The PDK used here is ASAP7 with modified .lib files: the timing, capacitance and power values were changed, while the .lef, .gds and wire RC files are unchanged. All results below are for the modified .lib, and differ from what the original PDK gives.

===== src/rtl/mem_arb_pkg.sv =====
// mem_arb_pkg: shared types and constants for the imem/dmem memory port arbiter.
package mem_arb_pkg;
  localparam int MEM_ADDR_W = 32;
  localparam int MEM_DATA_W = 32;
  localparam int MEM_MASK_W = MEM_DATA_W / 8;
  localparam bit CH_I = 1'b0;
  localparam bit CH_D = 1'b1;
  typedef enum logic [1:0] {IDLE, WAIT_I, WAIT_D} arb_state_t;
  typedef struct packed {
    logic [MEM_ADDR_W-1:0] addr;
    logic [MEM_MASK_W-1:0] rmask;
    logic [MEM_MASK_W-1:0] wmask;
    logic [MEM_DATA_W-1:0] wdata;
    logic                  valid;
  } mem_req_t;
endpackage


===== src/rtl/arb_req_latch.sv =====
// arb_req_latch: per-channel pending request register with protocol-violation detect.
module arb_req_latch
  import mem_arb_pkg::*;
(
  input  logic                  clk,
  input  logic                  rst,
  input  logic [MEM_ADDR_W-1:0] addr,
  input  logic [MEM_MASK_W-1:0] rmask,
  input  logic [MEM_MASK_W-1:0] wmask,
  input  logic [MEM_DATA_W-1:0] wdata,
  input  logic                  busy,
  input  logic                  clr,
  output mem_req_t              req,
  output logic                  viol
);
  logic new_req, occupied;
  assign new_req = |rmask || |wmask;
  // a pending entry being issued this cycle frees the slot for a new request
  assign occupied = (req.valid && !clr) || busy;
  assign viol = new_req && (occupied || (|rmask && |wmask));
  always_ff @(posedge clk) begin
    if (rst)
      req <= '0;
    else if (new_req && !viol)
      req <= '{addr: addr, rmask: rmask, wmask: wmask, wdata: wdata, valid: 1'b1};
    else if (clr)
      req.valid <= 1'b0;
  end
endmodule


===== src/rtl/mem_port_arbiter.sv =====
// mem_port_arbiter: shares one pipelined memory port between imem and dmem channels.
// Define ARB_RR_EN for round-robin priority; default is fixed dmem-over-imem.
module mem_port_arbiter
  import mem_arb_pkg::*;
#(
  parameter int ADDR_W = MEM_ADDR_W,
  parameter int DATA_W = MEM_DATA_W
) (
  input  logic                clk,
  input  logic                rst,
  input  logic [ADDR_W-1:0]   imem_addr,
  input  logic [DATA_W/8-1:0] imem_rmask,
  output logic [DATA_W-1:0]   imem_rdata,
  output logic                imem_resp,
  input  logic [ADDR_W-1:0]   dmem_addr,
  input  logic [DATA_W/8-1:0] dmem_rmask,
  input  logic [DATA_W/8-1:0] dmem_wmask,
  input  logic [DATA_W-1:0]   dmem_wdata,
  output logic [DATA_W-1:0]   dmem_rdata,
  output logic                dmem_resp,
  output logic [ADDR_W-1:0]   mem_addr,
  output logic [DATA_W/8-1:0] mem_rmask,
  output logic [DATA_W/8-1:0] mem_wmask,
  output logic [DATA_W-1:0]   mem_wdata,
  input  logic [DATA_W-1:0]   mem_rdata,
  input  logic                mem_resp,
  output logic                error
);
  arb_state_t state_q, state_d;
  mem_req_t pi, pd, win;
  logic issue, win_ch, viol_i, viol_d;
  logic [ADDR_W-1:0] addr_q;
  logic [DATA_W-1:0] wdata_q;

  arb_req_latch u_latch_i (
    .clk(clk), .rst(rst),
    .addr(imem_addr), .rmask(imem_rmask), .wmask('0), .wdata('0),
    .busy(state_q == WAIT_I && !mem_resp),
    .clr(issue && win_ch == CH_I),
    .req(pi), .viol(viol_i)
  );

  arb_req_latch u_latch_d (
    .clk(clk), .rst(rst),
    .addr(dmem_addr), .rmask(dmem_rmask), .wmask(dmem_wmask), .wdata(dmem_wdata),
    .busy(state_q == WAIT_D && !mem_resp),
    .clr(issue && win_ch == CH_D),
    .req(pd), .viol(viol_d)
  );

`ifdef ARB_RR_EN
  logic last_q;
  assign win_ch = (pd.valid && (!pi.valid || last_q == CH_I)) ? CH_D : CH_I;
  always_ff @(posedge clk) begin
    if (rst)
      last_q <= CH_I;
    else if (issue)
      last_q <= win_ch;
  end
`else
  assign win_ch = pd.valid ? CH_D : CH_I;
`endif

  assign win = (win_ch == CH_D) ? pd : pi;

  always_ff @(posedge clk) begin
    if (rst) begin
      state_q <= IDLE;
      addr_q  <= '0;
      wdata_q <= '0;
      error   <= 1'b0;
    end else begin
      state_q <= state_d;
      if (issue) begin
        addr_q  <= win.addr;
        wdata_q <= win.wdata;
      end
      if (viol_i || viol_d || (state_q == IDLE && mem_resp))
        error <= 1'b1;
    end
  end

  // a response completes the in-flight request; the next issue waits one cycle in IDLE
  always_comb begin
    state_d   = state_q;
    issue     = 1'b0;
    imem_resp = 1'b0;
    dmem_resp = 1'b0;
    if (!rst) begin
      if (state_q == IDLE && (pi.valid || pd.valid)) begin
        issue   = 1'b1;
        state_d = (win_ch == CH_D) ? WAIT_D : WAIT_I;
      end else if (state_q == WAIT_I && mem_resp) begin
        imem_resp = 1'b1;
        state_d   = IDLE;
      end else if (state_q == WAIT_D && mem_resp) begin
        dmem_resp = 1'b1;
        state_d   = IDLE;
      end
    end
  end

  assign mem_rmask  = issue ? win.rmask : '0;
  assign mem_wmask  = issue ? win.wmask : '0;
  assign mem_addr   = issue ? win.addr : addr_q;
  assign mem_wdata  = issue ? win.wdata : wdata_q;
  assign imem_rdata = mem_rdata;
  assign dmem_rdata = mem_rdata;
endmodule


===== config.mk =====
export PLATFORM = asap7
export DESIGN_NAME = mem_port_arbiter
export DESIGN_NICKNAME = d
export VERILOG_FILES = /design/src/rtl/mem_arb_pkg.sv /design/src/rtl/arb_req_latch.sv /design/src/rtl/mem_port_arbiter.sv
export SDC_FILE = /design/constraint.sdc
export NUM_CORES = 1
export LEC_CHECK = 0
export ABC_AREA = 1
export BUFFER_PORTS_ARGS = -buffer_cell BUFx4_ASAP7_75t_R
export CORE_UTILIZATION = 40
export CORNER = TC
export DETAILED_ROUTE_END_ITERATION = 10
export GPL_TIMING_DRIVEN = 0
export SLEW_MARGIN = 10
export SYNTH_ARGS = -nofsm -noshare
export SYNTH_HDL_FRONTEND = slang
export SYNTH_SLANG_ARGS = --single-unit
export TC_NLDM_LIB_FILES = /design/modified/asap7sc7p5t_AO_RVT_TT_nldm_211120.lib /design/modified/asap7sc7p5t_INVBUF_RVT_TT_nldm_220122.lib /design/modified/asap7sc7p5t_OA_RVT_TT_nldm_211120.lib /design/modified/asap7sc7p5t_SIMPLE_RVT_TT_nldm_211120.lib /design/modified/asap7sc7p5t_SEQ_RVT_TT_nldm_220123.lib

===== constraint.sdc =====
# times in ps, capacitances in fF
create_clock -name clk -period 385 [get_ports clk]
set_input_delay 38.5 -clock clk [delete_from_list [all_inputs] [get_ports clk]]
set_output_delay 38.5 -clock clk [all_outputs]
set_load 5 [all_outputs]

===== asap7_excerpts/config.mk =====
# From asap7/config.mk (excerpt)
# The design's config.mk overrides what is set with ?=.
export DONT_USE_CELLS          = *x1p*_ASAP7* *xp*_ASAP7*
export DONT_USE_CELLS          += SDF* ICG*
export MIN_ROUTING_LAYER       ?= M2
export MIN_CLK_ROUTING_LAYER   ?= M4
export MAX_ROUTING_LAYER       ?= M7

===== asap7_excerpts/tech.lef =====
# From asap7/lef/asap7_tech_1x_201209.lef (excerpt)
LAYER M2
  TYPE ROUTING ;
  DIRECTION HORIZONTAL ;
  WIDTH 0.018 ;
  PITCH 0.045 0.036 ;
END M2
LAYER M3
  TYPE ROUTING ;
  DIRECTION VERTICAL ;
  PITCH 0.036 ;
  WIDTH 0.018 ;
END M3
LAYER M4
  TYPE ROUTING ;
  DIRECTION HORIZONTAL ;
  PITCH 0.048 ;
  WIDTH 0.024 ;
END M4
LAYER M5
  TYPE ROUTING ;
  DIRECTION VERTICAL ;
  PITCH 0.048 ;
  WIDTH 0.024 ;
END M5
LAYER M6
  TYPE ROUTING ;
  DIRECTION HORIZONTAL ;
  PITCH 0.064 ;
  WIDTH 0.032 ;
END M6
LAYER M7
  TYPE ROUTING ;
  DIRECTION VERTICAL ;
  PITCH 0.064 ;
  WIDTH 0.032 ;
  TYPE ROUTING ;
  DIRECTION VERTICAL ;
END M7
# From asap7/lef/asap7sc7p5t_28_R_1x_220121a.lef (excerpt)
SITE asap7sc7p5t
  CLASS CORE ;
  SIZE 0.054 BY 0.270 ;
END asap7sc7p5t

===== asap7_excerpts/setRC.tcl =====
# From asap7/setRC.tcl (excerpt)
# kohm/um and fF/um, for estimates until the routed wires are extracted.
set_layer_rc -layer M2 -resistance 4.62311E-02 -capacitance 1.84542E-01
set_layer_rc -layer M3 -resistance 3.63251E-02 -capacitance 1.53955E-01
set_layer_rc -layer M4 -resistance 2.03083E-02 -capacitance 1.89434E-01
set_layer_rc -layer M5 -resistance 1.93005E-02 -capacitance 1.71593E-01
set_layer_rc -layer M6 -resistance 1.18619E-02 -capacitance 1.76146E-01
set_layer_rc -layer M7 -resistance 1.25311E-02 -capacitance 1.47030E-01
set_wire_rc -signal -resistance 3.23151E-02 -capacitance 1.73323E-01
set_wire_rc -clock -resistance 5.13971E-02 -capacitance 1.44549E-01

===== asap7_excerpts/modified/cells.lib =====
/* Modified .lib (not the original ASAP7 values) */
/* An excerpt, not the whole library; the values are the modified ones that the flow read. It holds,
   for a selection of cell families, the type with the most total area after synthesis of the first
   run. It also covers part of the worst setup path after synthesis of the first run. Delay tables
   are given for some arcs of that path, cut to the rows and columns near its slews and loads. Of an
   arc's conditions, only those that set its delay on the path are kept. The other tables are
   samples, cut to their first index points. Units and nominal conditions, the same in each file,
   are given once. Other cells, attributes and tables are omitted. */
/* /design/modified/asap7sc7p5t_AO_RVT_TT_nldm_211120.lib (modified) */
library (asap7sc7p5t_AO_RVT_TT_nldm_211120) {
  delay_model : table_lookup;
  capacitive_load_unit (1,ff);
  leakage_power_unit : "1pW";
  time_unit : "1ps";
  voltage_unit : "1V";
  nom_voltage : 0.7;
  lu_table_template (delay_template_7x7_x1) {
    variable_1 : input_net_transition;
    variable_2 : total_output_net_capacitance;
  }
  cell (AOI211x1_ASAP7_75t_R) {
    area : 0.17496;
    pin (Y) {
      direction : output;
      function : "(!A1 * !B * !C) + (!A2 * !B * !C)";
      timing () {
        related_pin : "C";
        timing_sense : negative_unate;
        timing_type : combinational;
        when : "(!A1 * A2 * !B)";
        cell_rise (delay_template_7x7_x1) {
          index_1 ("5, 10, 20");
          index_2 ("2.88, 5.76");
          values ( \
            "13.6804, 22.8737", \
            "14.442, 23.6414", \
            "15.9826, 25.218" \
          );
        }
      }
    }
    pin (A1) {
      direction : input;
      capacitance : 0.772071;
      rise_capacitance : 0.764559;
      fall_capacitance : 0.772071;
    }
    pin (A2) {
      direction : input;
      capacitance : 0.850755;
      rise_capacitance : 0.835918;
      fall_capacitance : 0.850755;
    }
    pin (B) {
      direction : input;
      capacitance : 0.827832;
      rise_capacitance : 0.814945;
      fall_capacitance : 0.827832;
    }
    pin (C) {
      direction : input;
      capacitance : 0.906339;
      rise_capacitance : 0.906339;
      fall_capacitance : 0.905699;
    }
  }
  cell (AOI21x1_ASAP7_75t_R) {
    area : 0.11664;
    leakage_power () {
      value : 50.7836;
    }
    pin (Y) {
      direction : output;
      function : "(!A1 * !B) + (!A2 * !B)";
    }
    pin (A1) {
      direction : input;
      capacitance : 1.04577;
      rise_capacitance : 1.0329;
      fall_capacitance : 1.04577;
    }
    pin (A2) {
      direction : input;
      capacitance : 0.905492;
      rise_capacitance : 0.905492;
      fall_capacitance : 0.904717;
    }
    pin (B) {
      direction : input;
      capacitance : 1.06631;
      rise_capacitance : 1.06631;
      fall_capacitance : 1.06446;
    }
  }
}
/* /design/modified/asap7sc7p5t_INVBUF_RVT_TT_nldm_220122.lib (modified) */
library (asap7sc7p5t_INVBUF_RVT_TT_nldm_211120) {
  lu_table_template (delay_template_7x7_x1) {
    variable_1 : input_net_transition;
    variable_2 : total_output_net_capacitance;
  }
  cell (BUFx2_ASAP7_75t_R) {
    area : 0.0729;
    leakage_power () {
      value : 73.67;
    }
    pin (Y) {
      direction : output;
      function : "A";
    }
    pin (A) {
      direction : input;
      capacitance : 0.486194;
      rise_capacitance : 0.486194;
      fall_capacitance : 0.486149;
    }
  }
  cell (BUFx6f_ASAP7_75t_R) {
    area : 0.1458;
    pin (Y) {
      direction : output;
      function : "A";
      timing () {
        related_pin : "A";
        timing_sense : positive_unate;
        timing_type : combinational;
        cell_fall (delay_template_7x7_x1) {
          index_1 ("5, 10, 20");
          index_2 ("2.88, 5.76");
          values ( \
            "10.1477, 11.5868", \
            "11.3189, 12.7592", \
            "13.6067, 15.0265" \
          );
        }
      }
    }
    pin (A) {
      direction : input;
      capacitance : 1.09461;
      rise_capacitance : 1.09354;
      fall_capacitance : 1.09461;
    }
  }
  cell (INVx1_ASAP7_75t_R) {
    area : 0.04374;
    leakage_power () {
      value : 25.5794;
    }
    pin (Y) {
      direction : output;
      function : "!A";
      timing () {
        related_pin : "A";
        timing_sense : negative_unate;
        timing_type : combinational;
        cell_fall (delay_template_7x7_x1) {
          index_1 ("10, 20, 40, 80");
          index_2 ("2.88, 5.76");
          values ( \
            "8.75371, 14.248", \
            "10.857, 16.3412", \
            "14.5041, 20.6789", \
            "19.586, 27.8141" \
          );
        }
      }
    }
    pin (A) {
      direction : input;
      capacitance : 0.464946;
      rise_capacitance : 0.464946;
      fall_capacitance : 0.464735;
    }
  }
}
/* /design/modified/asap7sc7p5t_OA_RVT_TT_nldm_211120.lib (modified) */
library (asap7sc7p5t_OA_RVT_TT_nldm_211120) {
  lu_table_template (delay_template_7x7_x1) {
    variable_1 : input_net_transition;
    variable_2 : total_output_net_capacitance;
  }
  power_lut_template (power_template_7x7_x1) {
    variable_1 : input_transition_time;
    variable_2 : total_output_net_capacitance;
  }
  cell (OAI21x1_ASAP7_75t_R) {
    area : 0.11664;
    leakage_power () {
      value : 71.4434;
    }
    pin (Y) {
      direction : output;
      function : "(!A1 * !A2) + (!B)";
      timing () {
        related_pin : "A1";
        timing_sense : negative_unate;
        timing_type : combinational;
        cell_rise (delay_template_7x7_x1) {
          index_1 ("5, 10, 20");
          index_2 ("0.72, 1.44, 2.88");
          values ( \
            "5.88901, 7.5134, 10.7372", \
            "6.7537, 8.39439, 11.6385", \
            "8.54726, 10.2731, 13.5286" \
          );
        }
      }
      internal_power () {
        related_pin : "B";
        when : "(!A1 * A2)";
        rise_power (power_template_7x7_x1) {
          index_1 ("5, 10, 20");
          index_2 ("0.72, 1.44");
          values ( \
            "0.353617, 0.357415", \
            "0.343316, 0.350195", \
            "0.33884, 0.340851" \
          );
        }
      }
    }
    pin (A1) {
      direction : input;
      capacitance : 1.0679;
      rise_capacitance : 1.0679;
      fall_capacitance : 1.05317;
    }
    pin (A2) {
      direction : input;
      capacitance : 0.914397;
      rise_capacitance : 0.914397;
      fall_capacitance : 0.914325;
    }
    pin (B) {
      direction : input;
      capacitance : 1.20066;
      rise_capacitance : 1.19861;
      fall_capacitance : 1.20066;
    }
  }
}
/* /design/modified/asap7sc7p5t_SIMPLE_RVT_TT_nldm_211120.lib (modified) */
library (asap7sc7p5t_SIMPLE_RVT_TT_nldm_211120) {
  lu_table_template (delay_template_7x7_x1) {
    variable_1 : input_net_transition;
    variable_2 : total_output_net_capacitance;
  }
  power_lut_template (power_template_7x7_x1) {
    variable_1 : input_transition_time;
    variable_2 : total_output_net_capacitance;
  }
  cell (AND2x2_ASAP7_75t_R) {
    area : 0.08748;
    leakage_power () {
      value : 68.9016;
    }
    pin (Y) {
      direction : output;
      function : "(A * B)";
      timing () {
        related_pin : "A";
        timing_sense : positive_unate;
        timing_type : combinational;
        cell_rise (delay_template_7x7_x1) {
          index_1 ("5, 10");
          index_2 ("1.44, 2.88, 5.76");
          values ( \
            "14.52, 17.1975, 21.8493", \
            "15.4251, 18.0945, 22.7643" \
          );
        }
      }
    }
    pin (A) {
      direction : input;
      capacitance : 0.44466;
      rise_capacitance : 0.44466;
      fall_capacitance : 0.432495;
    }
    pin (B) {
      direction : input;
      capacitance : 0.484216;
      rise_capacitance : 0.483943;
      fall_capacitance : 0.484216;
    }
  }
  cell (NAND2x1_ASAP7_75t_R) {
    area : 0.08748;
    leakage_power () {
      value : 58.3907;
    }
    pin (Y) {
      direction : output;
      function : "(!A) + (!B)";
      timing () {
        related_pin : "B";
        timing_sense : negative_unate;
        timing_type : combinational;
        cell_rise (delay_template_7x7_x1) {
          index_1 ("5, 10, 20");
          index_2 ("2.88, 5.76, 11.52");
          values ( \
            "12.3143, 20.4657, 36.6345", \
            "13.52, 21.7205, 37.9081", \
            "16.0826, 24.2468, 40.5316" \
          );
        }
      }
    }
    pin (A) {
      direction : input;
      capacitance : 1.00008;
      rise_capacitance : 1.00008;
      fall_capacitance : 0.963511;
    }
    pin (B) {
      direction : input;
      capacitance : 1.00023;
      rise_capacitance : 0.998731;
      fall_capacitance : 1.00023;
    }
  }
  cell (NOR2x1_ASAP7_75t_R) {
    area : 0.08748;
    leakage_power () {
      value : 42.6727;
    }
    pin (Y) {
      direction : output;
      function : "(!A * !B)";
      internal_power () {
        related_pin : "B";
        rise_power (power_template_7x7_x1) {
          index_1 ("5, 10");
          index_2 ("0.72, 1.44");
          values ( \
            "0.385457, 0.393011", \
            "0.373236, 0.38486" \
          );
        }
      }
    }
    pin (A) {
      direction : input;
      capacitance : 0.801088;
      rise_capacitance : 0.770994;
      fall_capacitance : 0.801088;
    }
    pin (B) {
      direction : input;
      capacitance : 0.813744;
      rise_capacitance : 0.813744;
      fall_capacitance : 0.811768;
    }
  }
  cell (NOR2x2_ASAP7_75t_R) {
    area : 0.1458;
    pin (Y) {
      direction : output;
      function : "(!A * !B)";
      timing () {
        related_pin : "B";
        timing_sense : negative_unate;
        timing_type : combinational;
        cell_rise (delay_template_7x7_x1) {
          index_1 ("5, 10");
          index_2 ("2.88, 5.76");
          values ( \
            "7.20045, 10.8876", \
            "8.23898, 11.9357" \
          );
        }
      }
    }
    pin (A) {
      direction : input;
      capacitance : 1.54463;
      rise_capacitance : 1.49011;
      fall_capacitance : 1.54463;
    }
    pin (B) {
      direction : input;
      capacitance : 1.64066;
      rise_capacitance : 1.64066;
      fall_capacitance : 1.63482;
    }
  }
  cell (OR3x1_ASAP7_75t_R) {
    area : 0.08748;
    leakage_power () {
      value : 47.4175;
    }
    pin (Y) {
      direction : output;
      function : "(A) + (B) + (C)";
      timing () {
        related_pin : "A";
        timing_sense : positive_unate;
        timing_type : combinational;
        cell_fall (delay_template_7x7_x1) {
          index_1 ("5, 10");
          index_2 ("0.72, 1.44, 2.88, 5.76");
          values ( \
            "16.7348, 19.0713, 22.9322, 29.6115", \
            "17.4106, 19.7478, 23.5965, 30.2926" \
          );
        }
      }
    }
    pin (A) {
      direction : input;
      capacitance : 0.473207;
      rise_capacitance : 0.473207;
      fall_capacitance : 0.47153;
    }
    pin (B) {
      direction : input;
      capacitance : 0.44245;
      rise_capacitance : 0.433394;
      fall_capacitance : 0.44245;
    }
    pin (C) {
      direction : input;
      capacitance : 0.442678;
      rise_capacitance : 0.432778;
      fall_capacitance : 0.442678;
    }
  }
}
/* /design/modified/asap7sc7p5t_SEQ_RVT_TT_nldm_220123.lib (modified) */
library (asap7sc7p5t_SEQ_RVT_TT_nldm_220123) {
  lu_table_template (delay_template_7x7) {
    variable_1 : input_net_transition;
    variable_2 : total_output_net_capacitance;
  }
  power_lut_template (passive_power_template_7x1) {
    variable_1 : input_transition_time;
  }
  cell (DFFHQNx1_ASAP7_75t_R) {
    area : 0.2916;
    leakage_power () {
      value : 117.166;
    }
    pin (QN) {
      direction : output;
      function : "IQN";
      timing () {
        related_pin : "CLK";
        timing_sense : non_unate;
        timing_type : rising_edge;
        cell_rise (delay_template_7x7) {
          index_1 ("5, 10");
          index_2 ("0.72, 1.44, 2.88, 5.76");
          values ( \
            "36.1019, 39.854, 45.9651, 56.2119", \
            "37.4307, 41.1871, 47.2994, 57.5449" \
          );
        }
      }
    }
    pin (CLK) {
      direction : input;
      capacitance : 0.474736;
      rise_capacitance : 0.474467;
      fall_capacitance : 0.474736;
      internal_power () {
        when : "(!D * !QN)";
        fall_power (passive_power_template_7x1) {
          index_1 ("5, 10, 20");
          values ( \
            "0.964046, 0.95828, 0.94837" \
          );
        }
      }
    }
    pin (D) {
      direction : input;
      capacitance : 0.558822;
      rise_capacitance : 0.558822;
      fall_capacitance : 0.555706;
    }
    ff (IQN,IQNN) {
      clocked_on : "CLK";
      next_state : "!D";
    }
  }
}

The following results are with the modified .lib, not the original.
Word level (Yosys, flattened, before mapping)
Cells that the tools add are included.
{"block": "word_totals", "elab_cells": 72, "regBits": 177, "inputBits": 143, "output_inout_bits": 139}
{"block": "op_classes", "n_reduce_logical": 34, "n_mux": 23, "eq_ne": 2, "bitwise": 1}
{"operator": "two-way mux 73 bit", "n": 1}
{"operator": "two-way mux 32 bit", "n": 2}
{"operator": "logical AND 1 bit", "n": 15}
{"operator": "two-way mux 1 bit", "n": 14}
{"operator": "OR reduction 4 bit", "n": 3}
{"operator": "two-way mux 2 bit", "n": 4}
{"operator": "two-way mux 4 bit", "n": 2}
{"operator": "logical OR 1 bit", "n": 7}
{"operator": "zero test 1 bit", "n": 5}
{"operator": "nonzero test 2 bit", "n": 2}
{"operator": "nonzero test 3 bit", "n": 1}
{"operator": "== test 2 x 1 -> 1 bit, second input constant", "n": 1}
{"operator": "== test 2 bit, second input constant", "n": 1}
{"operator": "zero test 2 bit", "n": 1}
{"operator": "NOT 1 bit", "n": 1}

Logic depth before layout (Yosys ltp)
Gate-level depths: netlist of the first run.
{"block": "logic_depth", "word_depth": 13, "depth_mapped": 9}

By module
From an unflattened synthesis of the first run, not the netlist that was laid out.
{"block": "unflattened", "hier_cells": 1729, "hier_area_um2": 225.057}
{"mod": "arb_req_latch", "n_inst": 2, "seq_area_each_um2": 21.287, "cells_each": 495, "area_per_inst_um2": 69.911}
{"mod": "mem_port_arbiter", "n_inst": 1, "seq_area_each_um2": 19.537, "cells_each": 739, "area_per_inst_um2": 85.235}

Least setup slack after synthesis of the first run
OpenSTA, ideal clock, no wires.
{"block": "synth_timing", "path_kind": "register to output", "start": "register state_q[0]", "end": "output port mem_wdata[16]", "setup_slack_ps": 178.2, "stages_incl_launch_ff": 10, "t_arrival_ps": 168.3, "cell_sequence": "DFFHQNx1 INVx1 AOI211x1 INVx2 NOR2x2 INVx2 BUFx6f BUFx3 OR3x1 NAND2x1"}
{"block": "synth_via", "elab_chain_cells": 5}
{"item": "start: declaration", "line_no": "mem_port_arbiter.sv:29", "text": "arb_state_t state_q, state_d;"}
{"item": "start signal: assignment", "line_no": "mem_port_arbiter.sv:73", "text": "state_q <= state_d;"}
{"item": "zero test 2 bit", "line_no": "mem_port_arbiter.sv:90", "text": "if (state_q == IDLE && (pi.valid || pd.valid)) begin"}
{"item": "logical AND 1 bit", "line_no": "mem_port_arbiter.sv:90"}
{"item": "two-way mux 1 bit", "line_no": "mem_port_arbiter.sv:90"}
{"item": "two-way mux 1 bit", "line_no": "mem_port_arbiter.sv:89", "text": "if (!rst) begin"}
{"item": "two-way mux 32 bit"}
{"item": "end: declaration", "line_no": "mem_port_arbiter.sv:24", "text": "output logic [DATA_W-1:0] mem_wdata,"}
No other way between the ends.

Final worst setup path of the first run
{"block": "layout_timing", "start": "register state_q[0]", "end": "output port mem_wdata[17]"}
The elaborated chain is that of the path after synthesis.

The excerpt's cells in the synthesized netlist of the first run
{"lib_cell": "DFFHQNx1", "n": 177, "total_area_um2": 51.613}
{"lib_cell": "NOR2x1", "n": 153, "total_area_um2": 13.384}
{"lib_cell": "OAI21x1", "n": 109, "total_area_um2": 12.714}
{"lib_cell": "AOI21x1", "n": 105, "total_area_um2": 12.247}
{"lib_cell": "BUFx2", "n": 130, "total_area_um2": 9.477}
{"lib_cell": "AOI211x1", "n": 33, "total_area_um2": 5.774}
{"lib_cell": "INVx1", "n": 117, "total_area_um2": 5.118}
{"lib_cell": "NAND2x1", "n": 40, "total_area_um2": 3.499}
{"lib_cell": "AND2x2", "n": 34, "total_area_um2": 2.974}
{"lib_cell": "OR3x1", "n": 33, "total_area_um2": 2.887}
{"lib_cell": "BUFx6f", "n": 1, "total_area_um2": 0.146}
{"lib_cell": "NOR2x2", "n": 1, "total_area_um2": 0.146}
{"lib_cell": "types not in the excerpt (14)", "n": 179, "total_area_um2": 21.987}
{"lib_cell": "total", "n": 1112, "total_area_um2": 141.965}

Slew, load and delay along the worst setup path after synthesis of the first run
OpenSTA, ideal clock, no wires.
{"block": "synth_launch", "path_kind": "register to output", "launch_clock_arrival_ps": 0.0}
{"lib_cell": "DFFHQNx1", "pins": "CLK to QN", "edges": "rise to rise", "input_slew_ps": 0.0, "load_cap_fF": 2.74, "arc_delay_ps": 44.1}
{"lib_cell": "INVx1", "pins": "A to Y", "edges": "rise to fall", "input_slew_ps": 27.7, "load_cap_fF": 3.27, "arc_delay_ps": 13.0}
{"lib_cell": "AOI211x1", "pins": "C to Y", "edges": "fall to rise", "input_slew_ps": 16.0, "load_cap_fF": 4.83, "arc_delay_ps": 21.6}
{"lib_cell": "INVx2", "pins": "A to Y", "edges": "rise to fall", "input_slew_ps": 38.5, "load_cap_fF": 2.01, "arc_delay_ps": 8.4}
{"lib_cell": "NOR2x2", "pins": "B to Y", "edges": "fall to rise", "input_slew_ps": 9.1, "load_cap_fF": 3.27, "arc_delay_ps": 8.5}
{"lib_cell": "INVx2", "pins": "A to Y", "edges": "rise to fall", "input_slew_ps": 12.4, "load_cap_fF": 2.55, "arc_delay_ps": 5.9}
{"lib_cell": "BUFx6f", "pins": "A to Y", "edges": "fall to fall", "input_slew_ps": 6.6, "load_cap_fF": 5.02, "arc_delay_ps": 11.6}
{"lib_cell": "BUFx3", "pins": "A to Y", "edges": "fall to fall", "input_slew_ps": 6.7, "load_cap_fF": 4.72, "arc_delay_ps": 14.0}
{"lib_cell": "OR3x1", "pins": "A to Y", "edges": "fall to fall", "input_slew_ps": 9.7, "load_cap_fF": 1.90, "arc_delay_ps": 21.0}
{"lib_cell": "NAND2x1", "pins": "B to Y", "edges": "fall to rise", "input_slew_ps": 12.9, "load_cap_fF": 5.00, "arc_delay_ps": 20.3}
{"block": "synth_path_end", "t_arrival_ps": 168.3, "required_ps": 346.5, "setup_slack_ps": 178.2}

The following results are with the modified .lib, not the original.
==> results.py, run 1 <==
metrics = {
    "outcome": {
        "status": "finished clean",
    },
    "final_layout": {
        "synthToLayoutAreaGrowth_pct": 25.30,
        "final_nets": 1547,
        "diodes": 0,
        "regArea_um2": 51.61,
        "layout_commonest_cell": "BUFx4",
        "multi_input_area_um2": 73.60,
        "fillers": 1948,
        "most-common-layout-cells": "251 x BUFx4, 177 x DFFHQNx1, 155 x BUFx2",
        "layout-drive-gt1-share_pct": 35.07,
    },
    "pwr": {
        "swShare_pct": 23.44,
        "switching_power_mw": 0.5138,
        "power_leakage_nw": 81.08,
        "p_int_mw": 1.678,
        "clock_power_share_pct": 24.1,
        "power.density_nw_per_um2": 12320,
        "ir_drop_uv": 3343,
        "pwr-share-seq_pct": 48.7,
        "pwr-share-comb_pct": 27.1,
    },
    "job": {
        "maxCapViolCount": 0,
    },
    "synthesis": {
        "synth_cell_type_count": 26,
        "syn_area_um2": 142.0,
        "ys.warnings.count": 1,
        "synth_compound_area_share_pct": 26.76,
        "synthSimpleGateAreaFrac_pct": 25.08,
        "synth_fa_ha_area_share_pct": 0,
        "syn_area_per_cell_um2": 0.1277,
        "mappedNetlistNets": 1255,
        "synth_comb_area_leader": "compound AO/OA/AOI/OAI gates",
        "synth_xor_area_share_pct": 0,
        "syn_inst": 1112,
        "yosysSeqAreaShare_pct": 36.36,
        "ys_ff_latch": 177,
    },
    "clock_network": {
        "cts_max_level": 4,
        "clk_pin_slew_worst_paths_ps": 14,
        "clkSinkCount": 177,
        "clock_latency_ps": 52,
        "ctsLongestPathBuffers": 2,
        "cts-resized-gates": 0,
        "root_buffer": "BUFx4",
        "cts_tree": "done",
        "cts_buffers": 17,
    },
    "floorplan": {
        "die_w_um": 20.84,
        "die-area_um2": 434.3,
        "initial_utilization_pct": 40.55,
        "ios": 282,
        "coreArea_um2": 350.1,
        "die_h_um": 20.84,
        "rows": 69,
    },
    "place": {
        "port_buffers": 248,
        "hpwlAfterDp_mm": 2.633,
        "gp_congestion": 0.5388,
    },
    "routing": {
        "drt-wirelength-per-cell_um": 2.181,
        "routed_wl_mm": 3.391,
        "drc": 0,
        "vias": 10230,
        "drt_first_iter_violations": 137,
        "ant_nets": 0,
        "vias_per_cell": 6.581,
        "dr.pass1.iters": 3,
    },
    "worst_setup_path": {
        "critPathLaunchType": "flip-flop",
        "critical-path-max-stage-delay_ps": 48,
        "crit_chain": "INVx1, AOI211x1, INVx2, NOR2x2, INVx2, BUFx6f, BUFx3, OR3x1, NAND2x1, BUFx4",
        "critPathSlowestCell": "DFFHQNx1",
        "crit_path_frequent_cell": "INVx2",
        "worstSetupPathType": "flip-flop to primary output",
        "path_max_fanout": 10,
        "cp.arrival_ps": 252,
        "cp-end-kind": "primary output",
        "worstPathRequired_ps": 347,
    },
    "sta": {
        "fin_setup_tns_ps": 0,
        "finalSetupViolCount": 0,
        "clock.fmax_mhz": 3438,
        "maxSlewHeadroom_pct": 79.88,
        "fin_skew_ps": 4.343,
        "rsz0062_at_grt": "no",
        "drv_slew": 0,
        "fin_crit_ps": 290.9,
        "hold_viol": 0,
        "hold_slack_ps": 2.960,
        "finalCritPeriodShare_pct": 75.55,
        "tightest_slew_ps": 64.38,
    },
    "hold_path": {
        "hold_path.class": "primary input to flip-flop",
    },
    "global_route": {
        "grt.overflow.total": 0,
        "grt_max_degree": 17,
        "grtUsageTotal_pct": 9.578,
        "grt_pass1_vias": 9987,
        "grt_pass1_wl_mm": 5.192,
    },
}
## flip-flops by register name, indices dropped and copies added, names as in the netlist
signal and flops:
wdata_q 32, error 1, state_q 2, u_latch_i.req 37, u_latch_d.req 73, addr_q 32
## kinds of logic after synthesis
logic type,Yosys count
simple gates,343
compound gates,323
flops,177
buf+inv,269
## final timing paths
check,from,to,slack [ps],cells past startpoint
max,state_q[0],mem_wdata[17],94,10
max reg2reg,state_q[0],wdata_q[17],193,9
min,dmem_addr[28],u_latch_d.req[69],3,3
min reg2reg,u_latch_i.req[39],u_latch_i.req[39],41,3
## per-stage QoR
stage | worst slack (ps) | utilization, % | power [mW] | std cells | cell area (um2)
2_1_floorplan | 178.2 | - | 1.493 | 1112 | 142.0
6_report | 94.13 | 50.81 | 2.192 | 1555 | 177.9
3_5_place_dp | 147.6 | 48.93 | 1.684 | 1498 | 171.3
4_1_cts | 92.60 | 50.62 | 2.203 | 1546 | 177.2
5_1_grt | 81.43 | 50.81 | 2.240 | 1555 | 177.9
3_3_place_gp | 150.0 | 48.93 | 1.682 | 1498 | 171.3
## routing by layer
metal	wire length (um)	vias up	global-route usage, %
M3	1531	488	18.18
M4	248	171	2.860
M7	0	-	0
M5	170	0	3.243
M2	1441	5437	22.61
M6	0	0	0
M1	-	4138	-
## critical path, delay by kind of cell, from the launching register on
family | cells | cell delay [ps]
buf+inv | 6 | 79
simple gates | 3 | 41
flops | 1 | 48
compound gates | 1 | 28
## final cells by class
| cell class | instances | area share, % |
|---|---|---|
| plain buffers | 149 | 6.443 |
| clock buffers | 18 | 1.959 |
| clock inverters | 14 | 0.7131 |
| inverters | 120 | 2.975 |
| multi-input cells | 666 | 41.38 |
| flip-flops and latches | 177 | 29.02 |
| well taps | 138 | 2.262 |
| repair buffers | 273 | 15.25 |
## Yosys cell counts, drive strengths merged
library cell,instances,area share [%]
NAND2,40,2.5
AOI21,105,8.6
OAI21,109,9.0
OR3,33,2.0
AND2,34,2.1
NOR2,154,9.5
AOI211,33,4.1
BUF,149,8.1
NAND3,1,0.11
OA21,6,0.43
OA211,1,0.082
OR4,1,0.072
DFFHQN,177,36
AO31,3,0.49
NOR3,73,8.3
INV,120,3.7
AO21,65,4.0
AND3,7,0.43
OAI22,1,0.10
## power groups by stage
stage / registers, mW / logic (mW) / clock network (mW)
after floorplan: 1.09 / 0.405 / 0
after global placement: 1.09 / 0.591 / 0
after detailed placement: 1.09 / 0.593 / 0
after CTS: 1.07 / 0.598 / 0.535
after global routing: 1.07 / 0.621 / 0.550
final: 1.07 / 0.595 / 0.529
## repair_timing
| item | CTS | global route |
|---|---|---|
| setup buffers | 0 | 0 |
| endpoints found under the setup margin | 0 | 0 |
| hold buffers | 16 | 9 |
| hold endpoints to repair | 16 | 9 |
Note: power is estimated with default switching activity, not from simulation.
==> run 2: changes to the inputs <==
- clock period: 385 -> 280 ps (I/O delays scaled with it)
The following results are with the modified .lib, not the original.
==> run 2 against run 1 <==
Against the previous run:
- sequential cell count unchanged
- hold slack got worse by 0.67 ps
- via count increased by 4.3%
- routed wire length increased by 2.0%
- combinational power increased by 44%
- cell area increased by 4.5%
- register-to-register slack got worse by 99 ps
- die area unchanged
- largest power group unchanged
- clock-buffer cell count unchanged
==> results.py, run 2 (synthesis results as in run 1) <==
metrics = {
    "outcome": {
        "status": "finished clean",
    },
    "global_route": {
        "grt_pass1_vias": 10490,
        "grt_max_degree": 17,
        "grtUsageTotal_pct": 9.775,
        "grt.overflow.total": 0,
        "grt_pass1_wl_mm": 5.340,
    },
    "place": {
        "hpwlAfterDp_mm": 2.633,
        "gp_congestion": 0.5388,
        "port_buffers": 248,
    },
    "clock_network": {
        "cts-resized-gates": 0,
        "cts_max_level": 4,
        "root_buffer": "BUFx4",
        "clk_pin_slew_worst_paths_ps": 12,
        "cts_buffers": 17,
        "cts_tree": "done",
        "clock_latency_ps": 51,
        "ctsLongestPathBuffers": 2,
        "clkSinkCount": 177,
    },
    "sta": {
        "rsz0062_at_grt": "no",
        "hold_viol": 0,
        "maxSlewHeadroom_pct": 80.21,
        "tightest_slew_ps": 63.31,
        "clock.fmax_mhz": 3849,
        "finalSetupViolCount": 0,
        "finalCritPeriodShare_pct": 92.79,
        "fin_setup_tns_ps": 0,
        "fin_crit_ps": 259.8,
        "drv_slew": 0,
        "fin_skew_ps": 4.029,
    },
    "floorplan": {
        "rows": 69,
        "die_w_um": 20.84,
        "ios": 282,
        "initial_utilization_pct": 40.55,
        "coreArea_um2": 350.1,
        "die_h_um": 20.84,
        "die-area_um2": 434.3,
    },
    "worst_setup_path": {
        "worstSetupPathType": "flip-flop to primary output",
        "reg2reg_to": "u_latch_i.req[66]",
        "critPathLaunchType": "flip-flop",
        "reg2reg_slack_ps": 94,
        "r2r_start": "state_q[0]",
        "worstPathRequired_ps": 252,
        "cp.arrival_ps": 232,
        "path_max_fanout": 10,
        "cp-startpoint": "state_q[0]",
        "endpoint": "mem_wdata[18]",
        "reg2reg_depth": 7,
        "cp-end-kind": "primary output",
    },
    "final_layout": {
        "synthToLayoutAreaGrowth_pct": 30.90,
        "regArea_um2": 51.61,
        "top_register": "u_latch_d.req",
        "fillers": 1940,
        "diodes": 0,
        "largest_register_ffs": 73,
        "final_nets": 1656,
        "multi_input_area_um2": 73.60,
        "most-common-layout-cells": "263 x BUFx2, 251 x BUFx4, 177 x DFFHQNx1",
        "layout_commonest_cell": "BUFx2",
        "layout-drive-gt1-share_pct": 39.71,
        "final_util_pct": 53.08,
        "reg_top3": "u_latch_d.req x73, u_latch_i.req x37",
    },
    "pwr": {
        "power_leakage_nw": 85.12,
        "power.density_nw_per_um2": 16430,
        "ir_drop_uv": 4602,
        "p_total_mw": 3.054,
    },
    "routing": {
        "vias": 10680,
        "routed_wl_mm": 3.459,
        "ant_nets": 0,
        "dr.pass1.iters": 3,
        "vias_per_cell": 6.415,
        "drt-wirelength-per-cell_um": 2.079,
        "drc": 0,
        "drt_first_iter_violations": 138,
    },
    "hold_path": {
        "hold_path.class": "primary input to flip-flop",
    },
    "job": {
        "maxCapViolCount": 0,
    },
}
-- run 2: cell count changes in the layout (fill, tap and decap cells not counted), sizes merged --
| cell | delta |
|---|---|
| BUF | +109 |
-- run 2: worst max-delay path: stages (launching register included) --
cell and delay, ps:
DFFHQNx1 48, INVx1 14, AOI211x1 12, INVx2 6, NOR2x2 10, INVx2 8
BUFx6f 13, BUFx3 16, OR3x1 22, NAND2x1 8, BUFx4 18
-- run 2: power by group --
part           switching [mW]  internal, mW
sequential             0.0237          1.45
combinational           0.407         0.450
clock                   0.283         0.445
total                   0.713          2.34
-- run 2: worst min-delay path by stage --
stage                   endpoint  cells after the start         startpoint  slack, ps
6_report       u_latch_i.req[41]                      4       imem_addr[0]          2
5_1_grt        u_latch_i.req[48]                      4       imem_addr[7]       0.07
4_1_cts        u_latch_i.req[51]                      4      imem_addr[10]       0.02
3_5_place_dp   u_latch_i.req[39]                      3  u_latch_i.req[39]         41
3_3_place_gp   u_latch_i.req[39]                      3  u_latch_i.req[39]         41
2_1_floorplan  u_latch_i.req[45]                      2       imem_addr[4]         29
-- run 2: metal layers --
layer / GRT usage (%) / vias up / wire (um)
M6: 0 / 0 / 0
M3: 18.87 / 510 / 1587
M2: 22.96 / 5638 / 1452
M4: 2.698 / 171 / 248
M5: 3.243 / 0 / 171
M1: - / 4356 / -
M7: 0 / - / 0
-- run 2: area by class of cell --
cell class | count | area share (%)
multi-input combinational | 666 | 39.60
tap | 138 | 2.165
clock buffer | 18 | 1.875
buffer | 149 | 6.167
timing repair buffer | 382 | 18.88
clock inverter | 14 | 0.6826
inverter | 120 | 2.848
sequential | 177 | 27.77
-- run 2: repair_timing --
| item | CTS | global route |
|---|---|---|
| endpoints found under the hold margin | 108 | 9 |
| setup buffers | 1 | 0 |
| hold buffers | 124 | 9 |
| setup endpoints to repair | 5 | 0 |
-- run 2: through the flow --
stage / cells / setup WS, ps / instance area, um2 / hold WS [ps]
2_1_floorplan: 1112 / 83.69 / 142.0 / 28.93
3_3_place_gp: 1498 / 55.49 / 171.3 / 40.98
3_5_place_dp: 1498 / 53.12 / 171.3 / 41.05
4_1_cts: 1655 / 18.85 / 185.2 / 0.02404
5_1_grt: 1664 / 9.423 / 185.8 / 0.06520
6_report: 1664 / 20.18 / 185.8 / 2.294
==> run 3: changes to the inputs <==
- CORE_ASPECT_RATIO: not set -> 0.5
- PLACE_DENSITY_LB_ADDON: not set -> 0.3
The following results are with the modified .lib, not the original.
==> run 3 against run 2 <==
Against the previous run:
- sequential share of layout area increased by 0.11 points
- die area increased by 1.1%
- cell count shrank 2.6%
- core utilization is 0.42 points lower
- via count is 0.44% higher
- first-iteration DRC count grew 2.9%
- sequential power about the same
- routed wire length fell by 1.9%
- sequential cell count unchanged
==> results.py, run 3 (synthesis results as in run 1) <==
metrics = {
    "outcome": {
        "status": "finished clean",
    },
    "sta": {
        "fin_crit_ps": 256.1,
        "drv_slew": 0,
        "clock.fmax_mhz": 3904,
        "rsz0062_at_grt": "no",
        "maxSlewHeadroom_pct": 78.55,
        "tightest_slew_ps": 68.65,
        "fin_skew_ps": 6.336,
        "finalCritPeriodShare_pct": 91.48,
        "fin_setup_tns_ps": 0,
        "hold_viol": 0,
        "worst_slack_ps": 23.86,
        "finalSetupViolCount": 0,
    },
    "floorplan": {
        "die_w_um": 28.64,
        "initial_utilization_pct": 40.39,
        "rows": 49,
        "coreArea_um2": 351.5,
        "die-area_um2": 438.8,
        "ios": 282,
        "die_h_um": 15.32,
    },
    "worst_setup_path": {
        "critPathBufInv": 6,
        "reg2reg_to": "u_latch_i.req[65]",
        "crit_path_frequent_cell": "INVx2",
        "cpLargestDelayFamily": "buffers and inverters",
        "worstPathRequired_ps": 252,
        "cp.arrival_ps": 228,
        "crit_chain": "INVx1, AOI211x1, INVx2, NOR2x2, INVx2, BUFx6f, BUFx3, OR3x1, NAND2x1, BUFx4",
        "reg2reg_depth": 7,
        "path_max_fanout": 10,
        "critPathLaunchType": "flip-flop",
        "r2r_start": "state_q[0]",
        "cp-end-kind": "primary output",
        "critical-path-max-stage-delay_ps": 48,
        "reg2reg_slack_ps": 86,
        "critPathSlowestCell": "DFFHQNx1",
        "worstSetupPathType": "flip-flop to primary output",
    },
    "pwr": {
        "pwr-share-comb_pct": 25.5,
        "pwr-share-seq_pct": 44.5,
        "power_leakage_nw": 85.93,
        "power.density_nw_per_um2": 17950,
        "clock_power_share_pct": 30.0,
        "p_total_mw": 3.322,
        "p_int_mw": 2.586,
        "switching_power_mw": 0.7356,
        "ir_drop_uv": 6654,
        "swShare_pct": 22.14,
    },
    "final_layout": {
        "top_register": "u_latch_d.req",
        "fillers": 1788,
        "synthToLayoutAreaGrowth_pct": 30.38,
        "final_nets": 1628,
        "largest_register_ffs": 73,
        "final_util_pct": 52.66,
        "reg_top3": "u_latch_d.req x73, u_latch_i.req x37",
        "most-common-layout-cells": "250 x BUFx4, 235 x BUFx2, 177 x DFFHQNx1",
        "layout_commonest_cell": "BUFx4",
        "fin_cells": 1621,
        "layout-drive-gt1-share_pct": 38.79,
        "diodes": 0,
    },
    "clock_network": {
        "root_buffer": "BUFx8",
        "clkSinkCount": 177,
        "clk_pin_slew_worst_paths_ps": 8,
        "clock_latency_ps": 49,
        "cts_buffers": 17,
        "cts_tree": "done",
        "cts_max_level": 4,
        "ctsLongestPathBuffers": 2,
    },
    "routing": {
        "routed_wl_mm": 3.394,
        "vias_per_cell": 6.614,
        "drt-wirelength-per-cell_um": 2.094,
        "drc": 0,
        "wl_m4_um": 244,
        "dr.pass1.iters": 4,
        "route.m3.wl_mm": 1.710,
        "ant_nets": 0,
        "vias": 10720,
        "drt_first_iter_violations": 142,
        "drt-m2-wl_mm": 1.223,
    },
    "global_route": {
        "grt.overflow.total": 0,
        "grt_pass1_vias": 10930,
        "grtUsageTotal_pct": 9.498,
        "grt_max_degree": 17,
        "grt_pass1_wl_mm": 5.265,
    },
    "hold_path": {
        "min_to": "u_latch_d.req[4]",
        "hold_path.class": "primary input to flip-flop",
        "whs_path_depth": 3,
        "min-delay-start": "dmem_wdata[3]",
    },
    "job": {
        "maxCapViolCount": 0,
    },
    "place": {
        "placed_cells_incl_taps": 1483,
        "hpwlAfterDp_mm": 2.675,
        "gp_congestion": 0.5707,
        "port_buffers": 248,
        "dp_slack_ps": 55.57,
    },
}
-- run 3: cell count changes in the layout (fill, tap and decap cells not counted), sizes merged --
cell     before  now
INV         133  134
CKINVDC       1    0
BUF         549  521
-- run 3: layout make-up --
| cell class | instances | area (um2) | share of cell area [%] |
|---|---|---|---|
| Buffer | 149 | 11.46 | 6.191 |
| Clock buffer | 18 | 5.424 | 2.930 |
| Clock inverter | 14 | 1.064 | 0.5750 |
| Inverter | 120 | 5.293 | 2.859 |
| Multi-Input combinational cell | 666 | 73.60 | 39.76 |
| Sequential cell | 177 | 51.61 | 27.89 |
| Tap cell | 123 | 3.587 | 1.938 |
| Timing Repair Buffer | 354 | 33.05 | 17.86 |
-- run 3: power by group through the flow --
stage	clock [mW]	combinational (mW)	sequential, mW
floorplan	0	0.558	1.50
global placement	0	0.806	1.50
detailed placement	0	0.812	1.50
CTS	1.00	0.849	1.48
global route	1.03	0.880	1.48
finish	0.997	0.848	1.48
-- run 3: metrics by stage --
step                instance area, um2  hold slack (ps)
floorplan                        142.0            28.93
global placement                 170.9            41.03
detailed placement               170.9            41.44
CTS                              184.8          0.05185
global route                     185.1           0.7194
finish                           185.1          0.09200
-- run 3: how the worst max path moves through the flow --
| stage | depth (start not counted) | end | start | slack [ps] |
|---|---|---|---|---|
| finish | 10 | mem_wdata[18] | state_q[0] | 24 |
| global route | 10 | mem_wdata[18] | state_q[0] | 17 |
| CTS | 10 | mem_wdata[23] | state_q[0] | 6 |
| detailed placement | 10 | mem_wdata[23] | state_q[0] | 56 |
| global placement | 10 | mem_wdata[23] | state_q[0] | 57 |
| floorplan | 9 | mem_wdata[16] | state_q[0] | 84 |
-- run 3: routing by layer --
layer	global-route usage [%]	vias to the layer above	share of wire [%]
M4	2.867	225	7.2
M6	0	0	0
M2	18.95	5650	36
M3	20.36	547	50
M5	3.997	0	6.3
M1	-	4300	-
M7	0	-	0
-- run 3: timing repair --
item                                   in CTS  in global routing
endpoints found under the hold margin     102                  3
setup buffers                               0                  1
hold buffers                              102                  3
resized for setup                           0                  0
setup endpoints to repair                   0                 22
-- run 3: tightest hold or removal path, delay by kind of cell --
kind | cells | cell delay [ps]
buffers and inverters | 1 | 14
and+or+nand+nor | 2 | 14
